This design was run with modified .lib files in place of the original ASAP7 PDK's. Gate delays, capacitances and power were changed (see the excerpt below), so these are not the results of the original ASAP7. The PDK's .lef, .gds and wire RC files are unchanged.

### src/rtl/ascensor_pkg.sv
// ascensor_pkg: shared state encoding, direction codes and timer sizing for the elevator controller
package ascensor_pkg;

   typedef enum logic [1:0] {REPOSO, SUBIENDO, BAJANDO, PUERTAS} estado_t;

   localparam logic [1:0] DIR_PARADO = 2'b00;
   localparam logic [1:0] DIR_SUBE   = 2'b01;
   localparam logic [1:0] DIR_BAJA   = 2'b10;

   // Width able to hold max(a,b)-1, never narrower than one bit
   function automatic int tmr_w(input int a, input int b);
      int m;
      m = (a > b) ? a : b;
      return (m < 2) ? 1 : $clog2(m);
   endfunction

endpackage

### src/rtl/ascensor_temporizador.sv
// ascensor_temporizador: loadable down-counter shared by travel and door timing
module ascensor_temporizador #(
   parameter int W = 8
) (
   input  logic         clk,
   input  logic         rst_n,
   input  logic         load,
   input  logic [W-1:0] valor,
   output logic         fin
);

   logic [W-1:0] cnt;

   always_ff @(posedge clk or negedge rst_n)
      if (!rst_n) cnt <= '0;
      else cnt <= load ? valor : (cnt != '0) ? cnt - 1'b1 : cnt;

   assign fin = (cnt == '0);

endmodule

### src/rtl/ascensor_ctrl.sv
// ascensor_ctrl: single-car SCAN elevator controller with latched calls and travel/door timers
module ascensor_ctrl
   import ascensor_pkg::*;
#(
   parameter int N_PISOS  = 4,
   parameter int T_VIAJE  = 50_000_000,
   parameter int T_PUERTA = 150_000_000,
   localparam int PISO_W  = $clog2(N_PISOS)
) (
   input  logic              clk,
   input  logic              rst_n,
   input  logic [N_PISOS-1:0] llamada,
   output logic [PISO_W-1:0] piso,
   output logic [1:0]        direccion,
   output logic              puertas_abiertas,
   output logic [N_PISOS-1:0] pendientes
);

   localparam int TW = tmr_w(T_VIAJE, T_PUERTA);
   localparam logic [TW-1:0] V_VIAJE  = TW'(T_VIAJE - 1);
   localparam logic [TW-1:0] V_PUERTA = TW'(T_PUERTA - 1);

   estado_t              estado, estado_sig;
   logic [PISO_W-1:0]    piso_sig;
   logic                 pref_sube, pref_sig;
   logic [N_PISOS-1:0]   clear;
   logic                 load, fin, decidir;
   logic [TW-1:0]        valor;
   logic                 aqui, arriba, abajo, sube, baja;

   function automatic logic hay_arriba(input logic [N_PISOS-1:0] v, input logic [PISO_W-1:0] p);
      hay_arriba = 1'b0;
      for (int i = 0; i < N_PISOS; i++) if (i > int'(p)) hay_arriba = hay_arriba | v[i];
   endfunction

   function automatic logic hay_abajo(input logic [N_PISOS-1:0] v, input logic [PISO_W-1:0] p);
      hay_abajo = 1'b0;
      for (int i = 0; i < N_PISOS; i++) if (i < int'(p)) hay_abajo = hay_abajo | v[i];
   endfunction

   ascensor_temporizador #(.W(TW)) u_tmr (
      .clk   (clk),
      .rst_n (rst_n),
      .load  (load),
      .valor (valor),
      .fin   (fin)
   );

   assign aqui   = pendientes[piso];
   assign arriba = hay_arriba(pendientes, piso);
   assign abajo  = hay_abajo(pendientes, piso);
   assign sube   = pref_sube ? arriba : (arriba && !abajo);
   assign baja   = pref_sube ? (abajo && !arriba) : abajo;

   always_comb begin
      estado_sig = estado;
      piso_sig   = piso;
      pref_sig   = pref_sube;
      clear      = '0;
      load       = 1'b0;
      valor      = V_VIAJE;
      decidir    = 1'b0;
      unique case (estado)
         SUBIENDO: if (fin) begin
            piso_sig = piso + 1'b1;
            if (pendientes[piso_sig]) begin
               estado_sig      = PUERTAS;
               clear[piso_sig] = 1'b1;
               load            = 1'b1;
               valor           = V_PUERTA;
            end else if (hay_arriba(pendientes, piso_sig)) load = 1'b1;
            else estado_sig = REPOSO;
         end
         BAJANDO: if (fin) begin
            piso_sig = piso - 1'b1;
            if (pendientes[piso_sig]) begin
               estado_sig      = PUERTAS;
               clear[piso_sig] = 1'b1;
               load            = 1'b1;
               valor           = V_PUERTA;
            end else if (hay_abajo(pendientes, piso_sig)) load = 1'b1;
            else estado_sig = REPOSO;
         end
         PUERTAS: begin
            // A call at the open floor is swallowed and just holds the doors
            clear[piso] = 1'b1;
            if (llamada[piso]) begin
               load  = 1'b1;
               valor = V_PUERTA;
            end else if (fin) decidir = 1'b1;
         end
         default: decidir = 1'b1;
      endcase
      if (decidir) begin
         if (aqui) begin
            estado_sig  = PUERTAS;
            clear[piso] = 1'b1;
            load        = 1'b1;
            valor       = V_PUERTA;
         end else if (sube) begin
            estado_sig = SUBIENDO;
            load       = 1'b1;
            pref_sig   = 1'b1;
         end else if (baja) begin
            estado_sig = BAJANDO;
            load       = 1'b1;
            pref_sig   = 1'b0;
         end else estado_sig = REPOSO;
      end
   end

   always_ff @(posedge clk or negedge rst_n)
      if (!rst_n) begin
         estado           <= REPOSO;
         piso             <= '0;
         pref_sube        <= 1'b1;
         pendientes       <= '0;
         direccion        <= DIR_PARADO;
         puertas_abiertas <= 1'b0;
      end else begin
         estado           <= estado_sig;
         piso             <= piso_sig;
         pref_sube        <= pref_sig;
         pendientes       <= (pendientes | llamada) & ~clear;
         direccion        <= (estado_sig == SUBIENDO) ? DIR_SUBE : (estado_sig == BAJANDO) ? DIR_BAJA : DIR_PARADO;
         puertas_abiertas <= (estado_sig == PUERTAS);
      end

endmodule

### config.mk
export PLATFORM = asap7
export DESIGN_NAME = ascensor_ctrl
export DESIGN_NICKNAME = d
export VERILOG_FILES = /design/src/rtl/ascensor_pkg.sv /design/src/rtl/ascensor_temporizador.sv /design/src/rtl/ascensor_ctrl.sv
export SDC_FILE = /design/constraint.sdc
export NUM_CORES = 1
export LEC_CHECK = 0
export BC_NLDM_LIB_FILES = /design/modified/asap7sc7p5t_AO_RVT_FF_nldm_211120.lib /design/modified/asap7sc7p5t_INVBUF_RVT_FF_nldm_220122.lib /design/modified/asap7sc7p5t_OA_RVT_FF_nldm_211120.lib /design/modified/asap7sc7p5t_SIMPLE_RVT_FF_nldm_211120.lib /design/modified/asap7sc7p5t_SEQ_RVT_FF_nldm_220123.lib
export BUFFER_PORTS_ARGS = -buffer_cell BUFx4_ASAP7_75t_R
export CORE_MARGIN = 1.2
export CORE_UTILIZATION = 61
export CORNER = BC
export CTS_CLUSTER_SIZE = 10
export DETAILED_ROUTE_END_ITERATION = 10
export PLACE_DENSITY = 0.79
export SLEW_MARGIN = 10
export SYNTH_ARGS = -nofsm -noshare
export SYNTH_HDL_FRONTEND = slang
export SYNTH_SLANG_ARGS = --single-unit
export TNS_END_PERCENT = 1
### constraint.sdc
# times in ps, capacitances in fF
create_clock -name clk -period 245 [get_ports clk]
set_input_delay 36.75 -clock clk [delete_from_list [all_inputs] [get_ports clk]]
set_output_delay 36.75 -clock clk [all_outputs]
set_load 10 [all_outputs]
### asap7_excerpts/config.mk
# Excerpt of asap7/config.mk
# A value set with ?= is a default, which the design's own settings replace.
export DONT_USE_CELLS          = *x1p*_ASAP7* *xp*_ASAP7*
export DONT_USE_CELLS          += SDF* ICG*
export IO_PLACER_H             ?= M4
export IO_PLACER_V             ?= M5
export PLACE_DENSITY ?= 0.60
export MIN_ROUTING_LAYER       ?= M2
export MIN_CLK_ROUTING_LAYER   ?= M4
export MAX_ROUTING_LAYER       ?= M7
### asap7_excerpts/tech.lef
# Excerpt of asap7/lef/asap7_tech_1x_201209.lef
LAYER M2
  TYPE ROUTING ;
  DIRECTION HORIZONTAL ;
  WIDTH 0.018 ;
  PITCH 0.045 0.036 ;
END M2
LAYER M3
  TYPE ROUTING ;
  DIRECTION VERTICAL ;
  PITCH 0.036 ;
  WIDTH 0.018 ;
END M3
LAYER M4
  TYPE ROUTING ;
  DIRECTION HORIZONTAL ;
  PITCH 0.048 ;
  WIDTH 0.024 ;
END M4
LAYER M5
  TYPE ROUTING ;
  DIRECTION VERTICAL ;
  PITCH 0.048 ;
  WIDTH 0.024 ;
END M5
LAYER M6
  TYPE ROUTING ;
  DIRECTION HORIZONTAL ;
  PITCH 0.064 ;
  WIDTH 0.032 ;
END M6
LAYER M7
  TYPE ROUTING ;
  DIRECTION VERTICAL ;
  PITCH 0.064 ;
  WIDTH 0.032 ;
  TYPE ROUTING ;
  DIRECTION VERTICAL ;
END M7
# Excerpt of asap7/lef/asap7sc7p5t_28_R_1x_220121a.lef
SITE asap7sc7p5t
  CLASS CORE ;
  SIZE 0.054 BY 0.270 ;
END asap7sc7p5t
### asap7_excerpts/setRC.tcl
# Excerpt of asap7/setRC.tcl
# Resistance in kohm and capacitance in fF, per um of wire. Final timing uses extracted values instead.
set_layer_rc -layer M2 -resistance 4.62311E-02 -capacitance 1.84542E-01
set_layer_rc -layer M3 -resistance 3.63251E-02 -capacitance 1.53955E-01
set_layer_rc -layer M4 -resistance 2.03083E-02 -capacitance 1.89434E-01
set_layer_rc -layer M5 -resistance 1.93005E-02 -capacitance 1.71593E-01
set_layer_rc -layer M6 -resistance 1.18619E-02 -capacitance 1.76146E-01
set_layer_rc -layer M7 -resistance 1.25311E-02 -capacitance 1.47030E-01
set_wire_rc -signal -resistance 3.23151E-02 -capacitance 1.73323E-01
set_wire_rc -clock -resistance 5.13971E-02 -capacitance 1.44549E-01
### asap7_excerpts/modified/cells.lib
/* Modified .lib (not the original ASAP7 values) */
/* Excerpt of the modified library that the flow read. It holds, for a selection of cell families,
   the type with the most total area after synthesis of the first run. It also covers part of the
   worst setup path after synthesis of the first run. Some of that path's arcs have their delay
   table, with only the index points near the path's slews and loads. Further tables are examples,
   with their first few index points only. All files have the units and conditions of the first.
   Other cells, attributes and tables are omitted. */
/* /design/modified/asap7sc7p5t_AO_RVT_FF_nldm_211120.lib (modified) */
library (asap7sc7p5t_AO_RVT_FF_nldm_211120) {
  delay_model : table_lookup;
  capacitive_load_unit (1,ff);
  leakage_power_unit : "1pW";
  time_unit : "1ps";
  voltage_unit : "1V";
  input_threshold_pct_fall : 50;
  input_threshold_pct_rise : 50;
  nom_voltage : 0.77;
  output_threshold_pct_fall : 50;
  output_threshold_pct_rise : 50;
  slew_lower_threshold_pct_fall : 10;
  slew_lower_threshold_pct_rise : 10;
  slew_upper_threshold_pct_fall : 90;
  slew_upper_threshold_pct_rise : 90;
  lu_table_template (delay_template_7x7_x1) {
    variable_1 : input_net_transition;
    variable_2 : total_output_net_capacitance;
  }
  cell (AO21x1_ASAP7_75t_R) {
    area : 0.08748;
    leakage_power () {
      value : 129.584;
    }
    pin (Y) {
      direction : output;
      function : "(A1 * A2) + (B)";
      timing () {
        related_pin : "A1";
        timing_sense : positive_unate;
        timing_type : combinational;
        cell_rise (delay_template_7x7_x1) {
          index_1 ("5, 10, 20");
          index_2 ("0.72, 1.44");
          values ( \
            "9.10607, 10.7859", \
            "9.75446, 11.4371", \
            "10.828, 12.5414" \
          );
        }
      }
    }
    pin (A1) {
      direction : input;
      capacitance : 0.607608;
    }
    pin (A2) {
      direction : input;
      capacitance : 0.62149;
    }
    pin (B) {
      direction : input;
      capacitance : 0.621774;
    }
  }
}
/* /design/modified/asap7sc7p5t_INVBUF_RVT_FF_nldm_220122.lib (modified) */
library (asap7sc7p5t_INVBUF_RVT_FF_nldm_211120) {
  lu_table_template (delay_template_7x7_x1) {
    variable_1 : input_net_transition;
    variable_2 : total_output_net_capacitance;
  }
  cell (BUFx2_ASAP7_75t_R) {
    area : 0.0729;
    leakage_power () {
      value : 111.333;
    }
    pin (Y) {
      direction : output;
      function : "A";
    }
    pin (A) {
      direction : input;
      capacitance : 0.450093;
    }
  }
  cell (BUFx4f_ASAP7_75t_R) {
    area : 0.11664;
    pin (Y) {
      direction : output;
      function : "A";
      timing () {
        related_pin : "A";
        timing_sense : positive_unate;
        timing_type : combinational;
        cell_rise (delay_template_7x7_x1) {
          index_1 ("5, 10, 20");
          index_2 ("5.76, 11.52");
          values ( \
            "15.2623, 19.5102", \
            "16.8178, 21.0969", \
            "19.5676, 23.8279" \
          );
        }
      }
    }
    pin (A) {
      direction : input;
      capacitance : 0.850161;
    }
  }
  cell (INVx1_ASAP7_75t_R) {
    area : 0.04374;
    leakage_power () {
      value : 60.0138;
    }
    pin (Y) {
      direction : output;
      function : "!A";
      timing () {
        related_pin : "A";
        timing_sense : negative_unate;
        timing_type : combinational;
        cell_fall (delay_template_7x7_x1) {
          index_1 ("5, 10, 20, 40");
          index_2 ("11.52, 23.04");
          values ( \
            "20.7936, 39.3889", \
            "21.879, 40.4715", \
            "24.1048, 42.7251", \
            "28.6348, 47.2303" \
          );
        }
      }
    }
    pin (A) {
      direction : input;
      capacitance : 0.567484;
    }
  }
}
/* /design/modified/asap7sc7p5t_OA_RVT_FF_nldm_211120.lib (modified) */
library (asap7sc7p5t_OA_RVT_FF_nldm_211120) {
  lu_table_template (delay_template_7x7_x1) {
    variable_1 : input_net_transition;
    variable_2 : total_output_net_capacitance;
  }
  cell (OA21x2_ASAP7_75t_R) {
    area : 0.10206;
    leakage_power () {
      value : 203.636;
    }
    pin (Y) {
      direction : output;
      function : "(A1 * B) + (A2 * B)";
    }
    pin (A1) {
      direction : input;
      capacitance : 0.624541;
    }
    pin (A2) {
      direction : input;
      capacitance : 0.654975;
    }
    pin (B) {
      direction : input;
      capacitance : 0.642684;
    }
  }
  cell (OA31x2_ASAP7_75t_R) {
    area : 0.2187;
    pin (Y) {
      direction : output;
      function : "(A1 * B1) + (A2 * B1) + (A3 * B1)";
      timing () {
        related_pin : "A3";
        timing_sense : positive_unate;
        timing_type : combinational;
        cell_fall (delay_template_7x7_x1) {
          index_1 ("5, 10, 20");
          index_2 ("2.88, 5.76");
          values ( \
            "21.5986, 26.32", \
            "23.0076, 27.7403", \
            "26.0981, 30.7958" \
          );
        }
      }
    }
    pin (A1) {
      direction : input;
      capacitance : 0.986628;
    }
    pin (A2) {
      direction : input;
      capacitance : 0.990978;
    }
    pin (A3) {
      direction : input;
      capacitance : 1.17028;
    }
    pin (B1) {
      direction : input;
      capacitance : 0.561726;
    }
  }
}
/* /design/modified/asap7sc7p5t_SIMPLE_RVT_FF_nldm_211120.lib (modified) */
library (asap7sc7p5t_SIMPLE_RVT_FF_nldm_250407) {
  lu_table_template (delay_template_7x7) {
    variable_1 : input_net_transition;
    variable_2 : total_output_net_capacitance;
  }
  power_lut_template (power_template_7x7) {
    variable_1 : input_transition_time;
    variable_2 : total_output_net_capacitance;
  }
  cell (AND2x2_ASAP7_75t_R) {
    area : 0.08748;
    pin (Y) {
      direction : output;
      function : "(A * B)";
      timing () {
        related_pin : "B";
        timing_sense : positive_unate;
        timing_type : combinational;
        cell_fall (delay_template_7x7) {
          index_1 ("20, 40, 80, 160");
          index_2 ("1.44, 2.88, 5.76");
          values ( \
            "16.3296, 18.268, 21.6094", \
            "20.5143, 22.5753, 26.0011", \
            "26.4306, 28.6516, 32.2559", \
            "34.9173, 37.4154, 41.2415" \
          );
        }
      }
    }
    pin (A) {
      direction : input;
      capacitance : 0.531595;
    }
    pin (B) {
      direction : input;
      capacitance : 0.54239;
    }
  }
  cell (AND3x1_ASAP7_75t_R) {
    area : 0.08748;
    cell_leakage_power : 58.0341;
    leakage_power () {
      value : 58.0341;
    }
    pin (Y) {
      direction : output;
      function : "(A * B * C)";
      internal_power () {
        related_pin : "C";
        rise_power (power_template_7x7) {
          index_1 ("5, 10");
          index_2 ("0.72, 1.44, 2.88");
          values ( \
            "0.423686, 0.435192, 0.449076", \
            "0.411193, 0.422575, 0.436502" \
          );
        }
      }
    }
    pin (A) {
      direction : input;
      capacitance : 0.614123;
    }
    pin (B) {
      direction : input;
      capacitance : 0.5757;
    }
    pin (C) {
      direction : input;
      capacitance : 0.606692;
    }
  }
  cell (NAND2x1_ASAP7_75t_R) {
    area : 0.08748;
    cell_leakage_power : 135.092;
    leakage_power () {
      value : 135.092;
    }
    pin (Y) {
      direction : output;
      function : "(!A) + (!B)";
      timing () {
        related_pin : "A";
        timing_sense : negative_unate;
        timing_type : combinational;
        cell_rise (delay_template_7x7) {
          index_1 ("5, 10, 20, 40");
          index_2 ("0.72, 1.44, 2.88, 5.76");
          values ( \
            "6.04885, 7.61062, 10.6465, 16.6102", \
            "7.3273, 8.8984, 11.9549, 17.9406", \
            "9.58955, 11.4589, 14.6359, 20.6325", \
            "12.8642, 15.2666, 19.4062, 26.1222" \
          );
        }
      }
    }
    pin (A) {
      direction : input;
      capacitance : 0.712127;
    }
    pin (B) {
      direction : input;
      capacitance : 0.713163;
    }
  }
  cell (NOR2x1_ASAP7_75t_R) {
    area : 0.08748;
    cell_leakage_power : 57.3411;
    leakage_power () {
      value : 57.3411;
    }
    pin (Y) {
      direction : output;
      function : "(!A * !B)";
      timing () {
        related_pin : "A";
        timing_sense : negative_unate;
        timing_type : combinational;
        cell_rise (delay_template_7x7) {
          index_1 ("5, 10, 20");
          index_2 ("0.72, 1.44");
          values ( \
            "6.17799, 7.89804", \
            "7.28769, 9.06264", \
            "8.71734, 10.8336" \
          );
        }
      }
    }
    pin (A) {
      direction : input;
      capacitance : 0.795291;
    }
    pin (B) {
      direction : input;
      capacitance : 0.806059;
    }
  }
  cell (OR2x2_ASAP7_75t_R) {
    area : 0.08748;
    cell_leakage_power : 111.071;
    leakage_power () {
      value : 111.071;
    }
    pin (Y) {
      direction : output;
      function : "(A) + (B)";
      timing () {
        related_pin : "A";
        timing_sense : positive_unate;
        timing_type : combinational;
        cell_rise (delay_template_7x7) {
          index_1 ("10, 20");
          index_2 ("1.44, 2.88");
          values ( \
            "13.1509, 15.1007", \
            "15.5923, 17.542" \
          );
        }
      }
    }
    pin (A) {
      direction : input;
      capacitance : 0.407624;
    }
    pin (B) {
      direction : input;
      capacitance : 0.40615;
    }
  }
  cell (TIEHIx1_ASAP7_75t_R) {
    area : 0.04374;
    cell_leakage_power : 1.28862;
    leakage_power () {
      value : 1.28862;
    }
    pin (H) {
      direction : output;
      function : "1";
    }
  }
  cell (XNOR2x2_ASAP7_75t_R) {
    area : 0.16038;
    cell_leakage_power : 171.345;
    leakage_power () {
      value : 171.345;
    }
    pin (Y) {
      direction : output;
      function : "(A * B) + (!A * !B)";
      timing () {
        related_pin : "A";
        timing_sense : non_unate;
        timing_type : combinational;
        cell_rise (delay_template_7x7) {
          index_1 ("5, 10, 20");
          index_2 ("1.44, 2.88");
          values ( \
            "14.9294, 16.5619", \
            "15.7613, 17.3977", \
            "17.2173, 18.8516" \
          );
        }
      }
      internal_power () {
        related_pin : "B";
        rise_power (power_template_7x7) {
          index_1 ("5, 10");
          index_2 ("1.44, 2.88, 5.76");
          values ( \
            "1.37095, 1.39258, 1.41094", \
            "1.35785, 1.37819, 1.39768" \
          );
        }
      }
    }
    pin (A) {
      direction : input;
      capacitance : 0.887437;
    }
    pin (B) {
      direction : input;
      capacitance : 0.831759;
    }
  }
}
/* /design/modified/asap7sc7p5t_SEQ_RVT_FF_nldm_220123.lib (modified) */
library (asap7sc7p5t_SEQ_RVT_FF_nldm_220123) {
  lu_table_template (delay_template_7x7) {
    variable_1 : input_net_transition;
    variable_2 : total_output_net_capacitance;
  }
  power_lut_template (passive_power_template_7x1) {
    variable_1 : input_transition_time;
  }
  cell (DFFASRHQNx1_ASAP7_75t_R) {
    area : 0.37908;
    leakage_power () {
      value : 213.552;
    }
    pin (QN) {
      direction : output;
      function : "IQN";
      timing () {
        related_pin : "CLK";
        timing_sense : non_unate;
        timing_type : rising_edge;
        cell_rise (delay_template_7x7) {
          index_1 ("5, 10");
          index_2 ("2.88, 5.76, 11.52");
          values ( \
            "39.3596, 47.5859, 61.5794", \
            "40.6584, 48.883, 62.908" \
          );
        }
      }
    }
    pin (CLK) {
      direction : input;
      capacitance : 0.39749;
      internal_power () {
        when : "(!D * !RESETN * !SETN * !QN)";
        rise_power (passive_power_template_7x1) {
          index_1 ("5, 10, 20");
          values ( \
            "0.344535, 0.33955, 0.334721" \
          );
        }
      }
    }
    pin (D) {
      direction : input;
      capacitance : 0.492509;
    }
    pin (RESETN) {
      direction : input;
      capacitance : 0.634298;
    }
    pin (SETN) {
      direction : input;
      capacitance : 0.919923;
    }
    ff (IQN,IQNN) {
      clear : "!SETN";
      clocked_on : "CLK";
      next_state : "!D";
      preset : "!RESETN";
    }
  }
}
(results with the modified .lib)
Use of the excerpt's cells after synthesis of the first run
Instances and area
  DFFASRHQNx1: number 40, area of all instances 15.163 um^2
  XNOR2x2: number 23, area of all instances 3.689 um^2
  AND3x1: number 29, area of all instances 2.537 um^2
  AND2x2: number 21, area of all instances 1.837 um^2
  BUFx2: number 20, area of all instances 1.458 um^2
  AO21x1: number 16, area of all instances 1.400 um^2
  NAND2x1: number 16, area of all instances 1.400 um^2
  OA21x2: number 12, area of all instances 1.225 um^2
  OR2x2: number 14, area of all instances 1.225 um^2
  NOR2x1: number 11, area of all instances 0.962 um^2
  INVx1: number 20, area of all instances 0.875 um^2
  OA31x2: number 1, area of all instances 0.219 um^2
  BUFx4f: number 1, area of all instances 0.117 um^2
  TIEHIx1: number 1, area of all instances 0.044 um^2
  types not in the excerpt (18): number 62, area of all instances 7.596 um^2
  all cells: number 287, area of all instances 39.745 um^2

Worst setup path after synthesis of the first run, arc by arc
OpenSTA, ideal clock, no wires.
Launch
  path kind: register to register
  launch clock arrival: 0.0 ps
Arc by arc
  DFFASRHQNx1: timing arc CLK -> QN, transitions rise -> rise, input slew 0.0 ps, fanout 5, output load 3.12 fF, arc delay 38.8 ps
  BUFx3: timing arc A -> Y, transitions rise -> rise, input slew 24.5 ps, fanout 10, output load 6.32 fF, arc delay 22.6 ps
  INVx1: timing arc A -> Y, transitions rise -> fall, input slew 16.7 ps, fanout 8, output load 14.52 fF, arc delay 28.2 ps
  AND2x2: timing arc B -> Y, transitions fall -> fall, input slew 50.6 ps, fanout 3, output load 2.13 fF, arc delay 23.1 ps
  OA211x2: timing arc A1 -> Y, transitions fall -> fall, input slew 9.0 ps, fanout 2, output load 1.63 fF, arc delay 26.6 ps
  OA31x2: timing arc A3 -> Y, transitions fall -> fall, input slew 13.3 ps, fanout 6, output load 3.39 fF, arc delay 24.9 ps
  NAND2x1: timing arc A -> Y, transitions fall -> rise, input slew 16.4 ps, fanout 4, output load 2.10 fF, arc delay 12.0 ps
  BUFx4f: timing arc A -> Y, transitions rise -> rise, input slew 16.1 ps, fanout 10, output load 8.88 fF, arc delay 20.8 ps
  OR2x2: timing arc A -> Y, transitions rise -> rise, input slew 17.2 ps, fanout 1, output load 0.45 fF, arc delay 13.6 ps
  BUFx2: timing arc A -> Y, transitions rise -> rise, input slew 4.4 ps, fanout 1, output load 0.49 fF, arc delay 11.6 ps
At the end point
  arrival time: 222.0 ps
  required time: 232.6 ps
  slack: 10.6 ps

(results with the modified .lib)
==> results of run 1 <==
metrics by stage:
| stage | hold slack [ps] | area (um2) |
|---|---|---|
| 2_1_floorplan | 14.8 | 41.5 |
| 3_3_place_gp | 33.1 | 43.5 |
| 3_5_place_dp | 34.0 | 43.5 |
| 4_1_cts | 10.2 | 44.3 |
| 5_1_grt | 6.89 | 44.3 |
| 6_report | 7.72 | 44.3 |
logic make-up after synthesis:
group	after synthesis	synth area share [%]
AOI/OAI and AO/OA	60	17.4
other	1	0.110
buffers and inverters	49	7.92
DFF	40	38.2
and+or+nand+nor	111	25.9
xor gates and xnor gates	26	10.5
layout by cell type (no fill, tap or decap), types with 3 or more instances in the layout:
cell / netlist / final
OA21x2: 12 / 12
AO21x1: 16 / 16
AND3x1: 29 / 29
AOI21x1: 5 / 5
OR2x2: 14 / 14
TIEHIx1: 1 / 40
AND4x1: 11 / 11
BUFx4: 0 / 14
NAND2x1: 16 / 16
BUFx3: 5 / 12
AND5x1: 4 / 4
NOR2x1: 11 / 11
INVx1: 20 / 20
BUFx2: 20 / 5
AND2x2: 21 / 21
OAI21x1: 6 / 6
DFFASRHQNx1: 40 / 40
XOR2x2: 3 / 3
XNOR2x2: 23 / 23
OA211x2: 9 / 9
AOI221x1: 4 / 4
AO32x1: 3 / 3
flip-flops by register name (all words and copies together), names as in the netlist:
| signal | cells |
|---|---|
| direccion | 2 |
| u_tmr.cnt | 28 |
| piso | 2 |
| puertas_abiertas | 1 |
| pendientes | 4 |
| pref_sube | 1 |
| estado | 2 |
final timing paths:
path	start	to	slack, ps	cells after the start
max reg2reg	u_tmr.cnt[9]	u_tmr.cnt[21]	14	8
max	u_tmr.cnt[9]	u_tmr.cnt[21]	14	8
min in group clk	llamada[3]	pendientes[3]	10	3
min reg2reg	pendientes[3]	pendientes[3]	34	1
max in group asynchronous	rst_n	pref_sube	211	1
min	rst_n	puertas_abiertas	8	1
Yosys cell counts:
cell	instances
OAI21x1	6
AND5x1	4
BUFx6f	1
AO32x1	3
BUFx4f	1
AO21x1	16
OA31x2	1
INVx2	2
AND5x2	1
OA21x2	12
BUFx3	5
NAND2x1	16
OR4x1	1
XOR2x2	3
XNOR2x2	23
BUFx2	20
AND3x2	1
OR3x1	1
INVx1	20
AOI22x1	2
AO221x1	2
TIEHIx1	1
AOI21x1	5
AND4x1	11
OA211x2	9
AND2x2	21
AND3x1	29
OR2x2	14
DFFASRHQNx1	40
NOR2x1	11
AOI221x1	4
NAND3x1	1
per-layer routing:
metal	global-route usage, %	wire length, um	up-vias
M7	0	0	-
M1	-	-	1021
M2	18.3	244	1486
M5	1.63	9	0
M6	0	0	0
M4	2.05	62	11
M3	15.0	337	142
power breakdown:
part,internal (mW),switching [mW],total (mW)
combinational,0.0256,0.0213,0.0469
clock,0.114,0.0760,0.190
sequential,0.193,0.00626,0.200
total,0.333,0.104,0.436
cell type report:
class | count | area (um2)
clock buffers | 6 | 0.685
clock inverters | 2 | 0.175
fillers | 361 | 18.3
inverters | 22 | 0.991
multi-input cells | 197 | 21.4
flip-flops and latches | 40 | 15.2
well taps | 58 | 1.69
tie cells | 40 | 1.75
repair buffers | 26 | 2.48
==> flow_metrics.env, run 1 <==
export IMPL_finalCoreUtilization_pct=70.8
export IMPL_wire_per_inst_um=1.67
export IMPL_syn_area_um2=39.7
export IMPL_preCtsSetupSlack_ps=20.0
export IMPL_slowest_delay_ps=44
export IMPL_clk_pin_slew_worst_paths_ps=27
export IMPL_cts_resized=0
export IMPL_finalCritPeriodShare_pct=94.4
export IMPL_yosysTopAreaCell="DFFASRHQNx1"
export IMPL_fmax_mhz=4320
export IMPL_hold_violations=0
export IMPL_place_inst=383
export IMPL_hold_buffers=0
export IMPL_criticalPathCategory="flip-flop to flip-flop"
export IMPL_first_pass_iters=3
export IMPL_netlist_cell_type_count=32
export IMPL_crit_family="simple AND/OR/NAND/NOR gates"
export IMPL_status="complete, no violations"
export IMPL_fin_nets=338
export IMPL_cts_made_buffers=5
export IMPL_initial_core_util_pct=63.5
export IMPL_num_antenna_cells=0
export IMPL_first_iter_violations=80
export IMPL_synth_area_leaders="DFFASRHQNx1 38%, XNOR2x2 9.3%, AND3x1 6.4%"
export IMPL_drc=0
export IMPL_ir_drop_v=0.00285
export IMPL_ys_seq_area_share_pct=38.2
export IMPL_crit_buf_inv=1
export IMPL_grt_pass1_wl_um=1100
export IMPL_powerDensity_nw_per_um2=9840
export IMPL_ant_nets=0
export IMPL_rows=29
export IMPL_crit_chain="AND4x1 > AND5x2 > AND3x2 > AND3x1 > AOI221x1 > NAND2x1 > BUFx3 > OR2x2"
export IMPL_stdcell_count=391
export IMPL_postCtsSetupRepairBufs=0
export IMPL_postSynthCellCount=287
export IMPL_worstPathArrival_ps=260
export IMPL_rsz0062_at_grt="false"
export IMPL_num_vias=2660
export IMPL_hpwl_um=502
export IMPL_worst_hold_path_type="primary input to asynchronous set/reset pin"
export IMPL_critPathSlowestCell="DFFASRHQNx1"
export IMPL_cts_sinks=40
export IMPL_cp_end_kind="flip-flop"
export IMPL_place_gp_congestion=0.534
export IMPL_final_setup_tns_ps=0
export IMPL_cellLeakagePower_nw=33.8
export IMPL_synth_top_area_share_pct=38.2
export IMPL_cts_buffer_depth=2
export IMPL_layout_drive_gt1_share_pct=36.3
export IMPL_grt_ovfl_total=0
export IMPL_tightest_slew_ps=71.4
export IMPL_critPathLaunchType="flip-flop"
export IMPL_gr_usage_all_layers_pct=7.58
export IMPL_synth_seq_cells=40
export IMPL_p_total_mw=0.436
export IMPL_port_buffers=14
export IMPL_die_h_um=10.5
export IMPL_io_pins=15
export IMPL_synth_avg_cell_area_um2=0.138
export IMPL_period_needed_ps=231
export IMPL_via_per_inst=6.80
export IMPL_finalSetupViolations=0
export IMPL_relSlewSlack_pct=77.7
export IMPL_area_growth_syn_to_layout_pct=11.5
export IMPL_grt_max_degree=41
export IMPL_die_w_um=10.5
export IMPL_cts_tree="done"
export IMPL_root_buffer="BUFx2"
export IMPL_path_max_fanout=15
export IMPL_maxSlewViolCount=0
export IMPL_setup_slack_ps=13.8
export IMPL_clk_latency_ps=40
export IMPL_cp_required_ps=274
export IMPL_ys_warnings_count=1
export IMPL_coreArea_um2=62.6
export IMPL_maxCapViolCount=0
export IMPL_skew_ps=3.97
export IMPL_wirelength_um=654
export IMPL_dieArea_um2=110
export IMPL_grt_pass1_vias=2384
export IMPL_cts_htree_levels=2
No activity file was read; power rests on OpenSTA's default activity.
==> run 2, diff against run 1 <==
==> constraint.sdc (replaced) <==
# times in ps, capacitances in fF
create_clock -name clk -period 245 [get_ports clk]
set_input_delay 24.5 -clock clk [delete_from_list [all_inputs] [get_ports clk]]
set_output_delay 24.5 -clock clk [all_outputs]
set_load 10 [all_outputs]
(results with the modified .lib)
==> flow_metrics.env, run 2 (synthesis gave the netlist of run 1 again) <==
export IMPL_status="complete, no violations"
export IMPL_num_antenna_cells=0
export IMPL_critPathLaunchType="flip-flop"
export IMPL_area_growth_syn_to_layout_pct=11.9
export IMPL_finalSetupViolations=0
export IMPL_first_iter_violations=84
export IMPL_wl_m3_um=341
export IMPL_drc=0
export IMPL_tightest_slew_ps=69.6
export IMPL_worstPathArrival_ps=260
export IMPL_skew_ps=3.88
export IMPL_ant_nets=0
export IMPL_clk_pin_slew_worst_paths_ps=27
export IMPL_rrSetupSlack_ps=14
export IMPL_worst_path_stages=8
export IMPL_cts_tree="done"
export IMPL_hold_violations=0
export IMPL_cts_made_buffers=5
export IMPL_reg_top3="u_tmr.cnt: 28 flops, pendientes: 4 flops"
export IMPL_fmax_mhz=4330
export IMPL_dr_wl_m4_um=61
export IMPL_wl_m2_um=244
export IMPL_via_per_inst=6.77
export IMPL_first_pass_iters=4
export IMPL_worstReg2RegStart="u_tmr.cnt[9]"
export IMPL_ir_drop_v=0.00285
export IMPL_criticalPathCategory="flip-flop to flip-flop"
export IMPL_most_common_layout_cells="40 x DFFASRHQNx1, 40 x TIEHIx1, 29 x AND3x1"
export IMPL_fin_nets=340
export IMPL_period_needed_ps=231
export IMPL_crit_path_end="u_tmr.cnt[21]"
export IMPL_gr_usage_all_layers_pct=7.62
export IMPL_num_vias=2662
export IMPL_cts_resized=0
export IMPL_largest_reg_flops=28
export IMPL_rows=29
export IMPL_grt_ovfl_total=0
export IMPL_critPathSlowestCell="DFFASRHQNx1"
export IMPL_cellLeakagePower_nw=33.9
export IMPL_worst_hold_path_type="primary input to flip-flop"
export IMPL_cts_sinks=40
export IMPL_clk_latency_ps=40
export IMPL_wire_per_inst_um=1.67
export IMPL_relSlewSlack_pct=78.3
export IMPL_dieArea_um2=110
export IMPL_port_buffers=14
export IMPL_cp_required_ps=274
export IMPL_wirelength_um=655
export IMPL_cts_buffer_depth=2
export IMPL_hpwl_um=502
export IMPL_coreArea_um2=62.6
export IMPL_preCtsSetupSlack_ps=20.0
export IMPL_final_setup_tns_ps=0
export IMPL_layout_drive_gt1_share_pct=36.7
export IMPL_root_buffer="BUFx2"
export IMPL_crit_buf_inv=1
export IMPL_startpoint="u_tmr.cnt[9]"
export IMPL_cp_end_kind="flip-flop"
export IMPL_cts_htree_levels=2
export IMPL_initial_core_util_pct=63.5
export IMPL_path_max_fanout=15
export IMPL_io_pins=15
export IMPL_place_gp_congestion=0.534
export IMPL_whs_ps=2.77
export IMPL_die_h_um=10.5
export IMPL_reg2reg_depth=8
export IMPL_slowest_delay_ps=44
export IMPL_grt_max_degree=41
export IMPL_finalCritPeriodShare_pct=94.2
export IMPL_crit_family="simple AND/OR/NAND/NOR gates"
export IMPL_rsz0062_at_grt="false"
export IMPL_maxCapViolCount=0
export IMPL_grt_pass1_vias=2395
export IMPL_grt_pass1_wl_um=1100
export IMPL_maxSlewViolCount=0
export IMPL_powerDensity_nw_per_um2=9830
export IMPL_crit_chain="AND4x1 > AND5x2 > AND3x2 > AND3x1 > AOI221x1 > NAND2x1 > BUFx3 > OR2x2"
export IMPL_rr_endpoint="u_tmr.cnt[21]"
export IMPL_setup_slack_ps=14.2
export IMPL_p_total_mw=0.437
export IMPL_die_w_um=10.5
export IMPL_largest_register="u_tmr.cnt"
-- run 2: power breakdown --
group	internal [mW]	total [mW]	switching (mW)	leakage, nW
Sequential	0.193	0.200	0.00630	5.29
Combinational	0.0265	0.0480	0.0214	27.7
Clock	0.114	0.189	0.0758	0.936
Total	0.334	0.437	0.104	33.9
-- run 2: worst register-to-register path, stage by stage (launching register included) --
cell,delay (ps)
DFFASRHQNx1,44
AND4x1,26
AND5x2,31
AND3x2,29
AND3x1,19
AOI221x1,15
NAND2x1,12
BUFx3,22
OR2x2,21
-- run 2: area by class of cell --
class | instances | area [um2]
multi-input combinational | 197 | 21.4
tie | 40 | 1.75
sequential | 40 | 15.2
timing repair buffer | 28 | 2.62
tap | 58 | 1.69
fill | 358 | 18.1
clock inverter | 2 | 0.175
inverter | 22 | 0.991
clock buffer | 6 | 0.685
-- run 2: metrics by stage --
| stage | utilization [%] | cell area, um2 | cells |
|---|---|---|---|
| after floorplan | - | 41.5 | 326 |
| after global placement | 69.5 | 43.5 | 383 |
| after detailed placement | 69.5 | 43.5 | 383 |
| final | 71.1 | 44.5 | 393 |
| after global routing | 71.1 | 44.5 | 393 |
| after CTS | 71.1 | 44.5 | 393 |
-- run 2: timing repair --
action,in CTS,in global routing
hold endpoints to repair,27,0
setup buffers,0,0
hold buffers,2,0
-- run 2: how the worst min path moves through the flow --
stage | from | end | depth (start not counted)
global route | llamada[1] | pendientes[1] | 3
detailed placement | pendientes[3] | pendientes[3] | 1
global placement | pendientes[3] | pendientes[3] | 1
CTS | llamada[1] | pendientes[1] | 3
finish | llamada[1] | pendientes[1] | 3
floorplan | rst_n | pref_sube | 0
-- run 2: layer usage --
layer | global-route usage [%] | share of wire, %
M2 | 18.4 | 37
M3 | 15.1 | 52
M4 | 1.97 | 9.3
M5 | 1.71 | 1.1
M6 | 0 | 0
M7 | 0 | 0
==> run 3, diff against run 2 <==
--- a/config.mk
+++ b/config.mk
@@ -13,6 +13,8 @@
 export CTS_CLUSTER_SIZE = 10
 export DETAILED_ROUTE_END_ITERATION = 10
 export PLACE_DENSITY = 0.79
+export RECOVER_POWER = 50
+export SKIP_CTS_REPAIR_TIMING = 1
 export SLEW_MARGIN = 10
 export SYNTH_ARGS = -nofsm -noshare
 export SYNTH_HDL_FRONTEND = slang
(results with the modified .lib)
==> flow_metrics.env, run 3 (synthesis gave the netlist of run 1 again) <==
export IMPL_relSlewSlack_pct=63.1
export IMPL_skew_ps=3.83
export IMPL_finalCoreUtilization_pct=71.0
export IMPL_critPathLaunchType="flip-flop"
export IMPL_port_buffers=14
export IMPL_first_iter_violations=81
export IMPL_cp_end_kind="flip-flop"
export IMPL_whs_ps=2.89
export IMPL_cts_sinks=40
export IMPL_hpwl_um=502
export IMPL_preCtsSetupSlack_ps=20.0
export IMPL_crit_chain="AND4x1 > AND5x2 > AND3x2 > AND3x1 > AOI221x1 > NAND2x1 > BUFx3 > OR2x2"
export IMPL_coreArea_um2=62.6
export IMPL_p_total_mw=0.437
export IMPL_grt_max_degree=41
export IMPL_initial_core_util_pct=63.5
export IMPL_path_max_fanout=15
export IMPL_die_h_um=10.5
export IMPL_layout_drive_gt1_share_pct=36.7
export IMPL_fmax_mhz=4340
export IMPL_most_common_layout_cells="40 x DFFASRHQNx1, 40 x TIEHIx1, 29 x AND3x1"
export IMPL_io_pins=15
export IMPL_grt_pass1_wl_um=1100
export IMPL_drc=0
export IMPL_hold_violations=0
export IMPL_num_vias=2659
export IMPL_ir_drop_v=0.00284
export IMPL_period_needed_ps=230
export IMPL_final_setup_tns_ps=0
export IMPL_cp_required_ps=274
export IMPL_cellLeakagePower_nw=33.9
export IMPL_maxCapViolCount=0
export IMPL_num_antenna_cells=0
export IMPL_powerDensity_nw_per_um2=9820
export IMPL_tightest_slew_ps=118
export IMPL_gr_usage_all_layers_pct=7.58
export IMPL_finalSetupViolations=0
export IMPL_root_buffer="BUFx2"
export IMPL_wire_per_inst_um=1.67
export IMPL_rows=29
export IMPL_place_gp_congestion=0.534
export IMPL_grt_pass1_vias=2384
export IMPL_area_growth_syn_to_layout_pct=11.8
export IMPL_critPathSlowestCell="DFFASRHQNx1"
export IMPL_die_w_um=10.5
export IMPL_grt_ovfl_total=0
export IMPL_cts_htree_levels=2
export IMPL_finalCritPeriodShare_pct=94.0
export IMPL_cts_tree="done"
export IMPL_via_per_inst=6.77
export IMPL_setup_slack_ps=14.7
export IMPL_criticalPathCategory="flip-flop to flip-flop"
export IMPL_cts_made_buffers=5
export IMPL_worstPathArrival_ps=259
export IMPL_status="complete, no violations"
export IMPL_clk_pin_slew_worst_paths_ps=27
export IMPL_first_pass_iters=4
export IMPL_clk_latency_ps=40
export IMPL_dieArea_um2=110
export IMPL_ant_nets=0
export IMPL_fillers=358
export IMPL_worst_hold_path_type="primary input to flip-flop"
export IMPL_rsz0062_at_grt="false"
export IMPL_fin_nets=340
export IMPL_wirelength_um=655
export IMPL_slowest_delay_ps=44
export IMPL_largest_register="u_tmr.cnt"
export IMPL_reg_top3="u_tmr.cnt: 28 flops, pendientes: 4 flops"
export IMPL_largest_reg_flops=28
export IMPL_maxSlewViolCount=0
export IMPL_cts_buffer_depth=2
-- run 3: cell types whose count changed in the layout (fill, tap and decap cells not counted) --
| cell | previous run | this run |
|---|---|---|
| BUFx4 | 14 | 13 |
| BUFx2 | 7 | 8 |
-- run 3: power by group --
part / switching [mW] / total (mW) / internal [mW]
registers: 0.00630 / 0.200 / 0.194
clock network: 0.0756 / 0.189 / 0.113
logic: 0.0214 / 0.0476 / 0.0261
total: 0.103 / 0.437 / 0.333
-- run 3: per-layer routing --
metal | vias up | routed length, um | part of all wire (%) | track usage (%)
M1 | 1025 | - | - | -
M2 | 1496 | 246 | 38 | 18.3
M3 | 127 | 342 | 52 | 15.0
M4 | 11 | 59 | 9.0 | 2.05
M5 | 0 | 7 | 1.1 | 1.63
M6 | 0 | 0 | 0 | 0
M7 | - | 0 | 0 | 0
-- run 3: stage by stage --
stage | instances | area (um2)
2_1_floorplan | 326 | 41.5
3_3_place_gp | 383 | 43.5
3_5_place_dp | 383 | 43.5
4_1_cts | 391 | 44.3
5_1_grt | 393 | 44.4
6_report | 393 | 44.4
-- run 3: path summary, 6_finish.rpt --
path	start	cells after the start	endpoint	slack [ps]
worst max-delay path	u_tmr.cnt[9]	8	u_tmr.cnt[21]	15
worst min-delay path	llamada[1]	3	pendientes[1]	3
worst max register to register	u_tmr.cnt[9]	8	u_tmr.cnt[21]	15
worst min register to register	pendientes[3]	1	pendientes[3]	34
max in group asynchronous	rst_n	2	pref_sube	193
min in group asynchronous	rst_n	2	puertas_abiertas	14
-- run 3: worst max-delay path, delay by kind of cell (launching register included) --
kind / cells / cell delay (ps)
and+or+nand+nor: 6 / 132
DFF: 1 / 44
buffers and inverters: 1 / 22
AOI/OAI and AO/OA: 1 / 15
-- run 3: layout make-up --
cell class                 instances  area, um2  share of cell area [%]
timing repair buffer              28       2.60                    5.84
multi-input combinational        197       21.4                    48.1
clock buffer                       6      0.685                    1.54
sequential                        40       15.2                    34.1
inverter                          22      0.991                    2.23
clock inverter                     2      0.175                   0.394
tap                               58       1.69                    3.81
tie                               40       1.75                    3.94
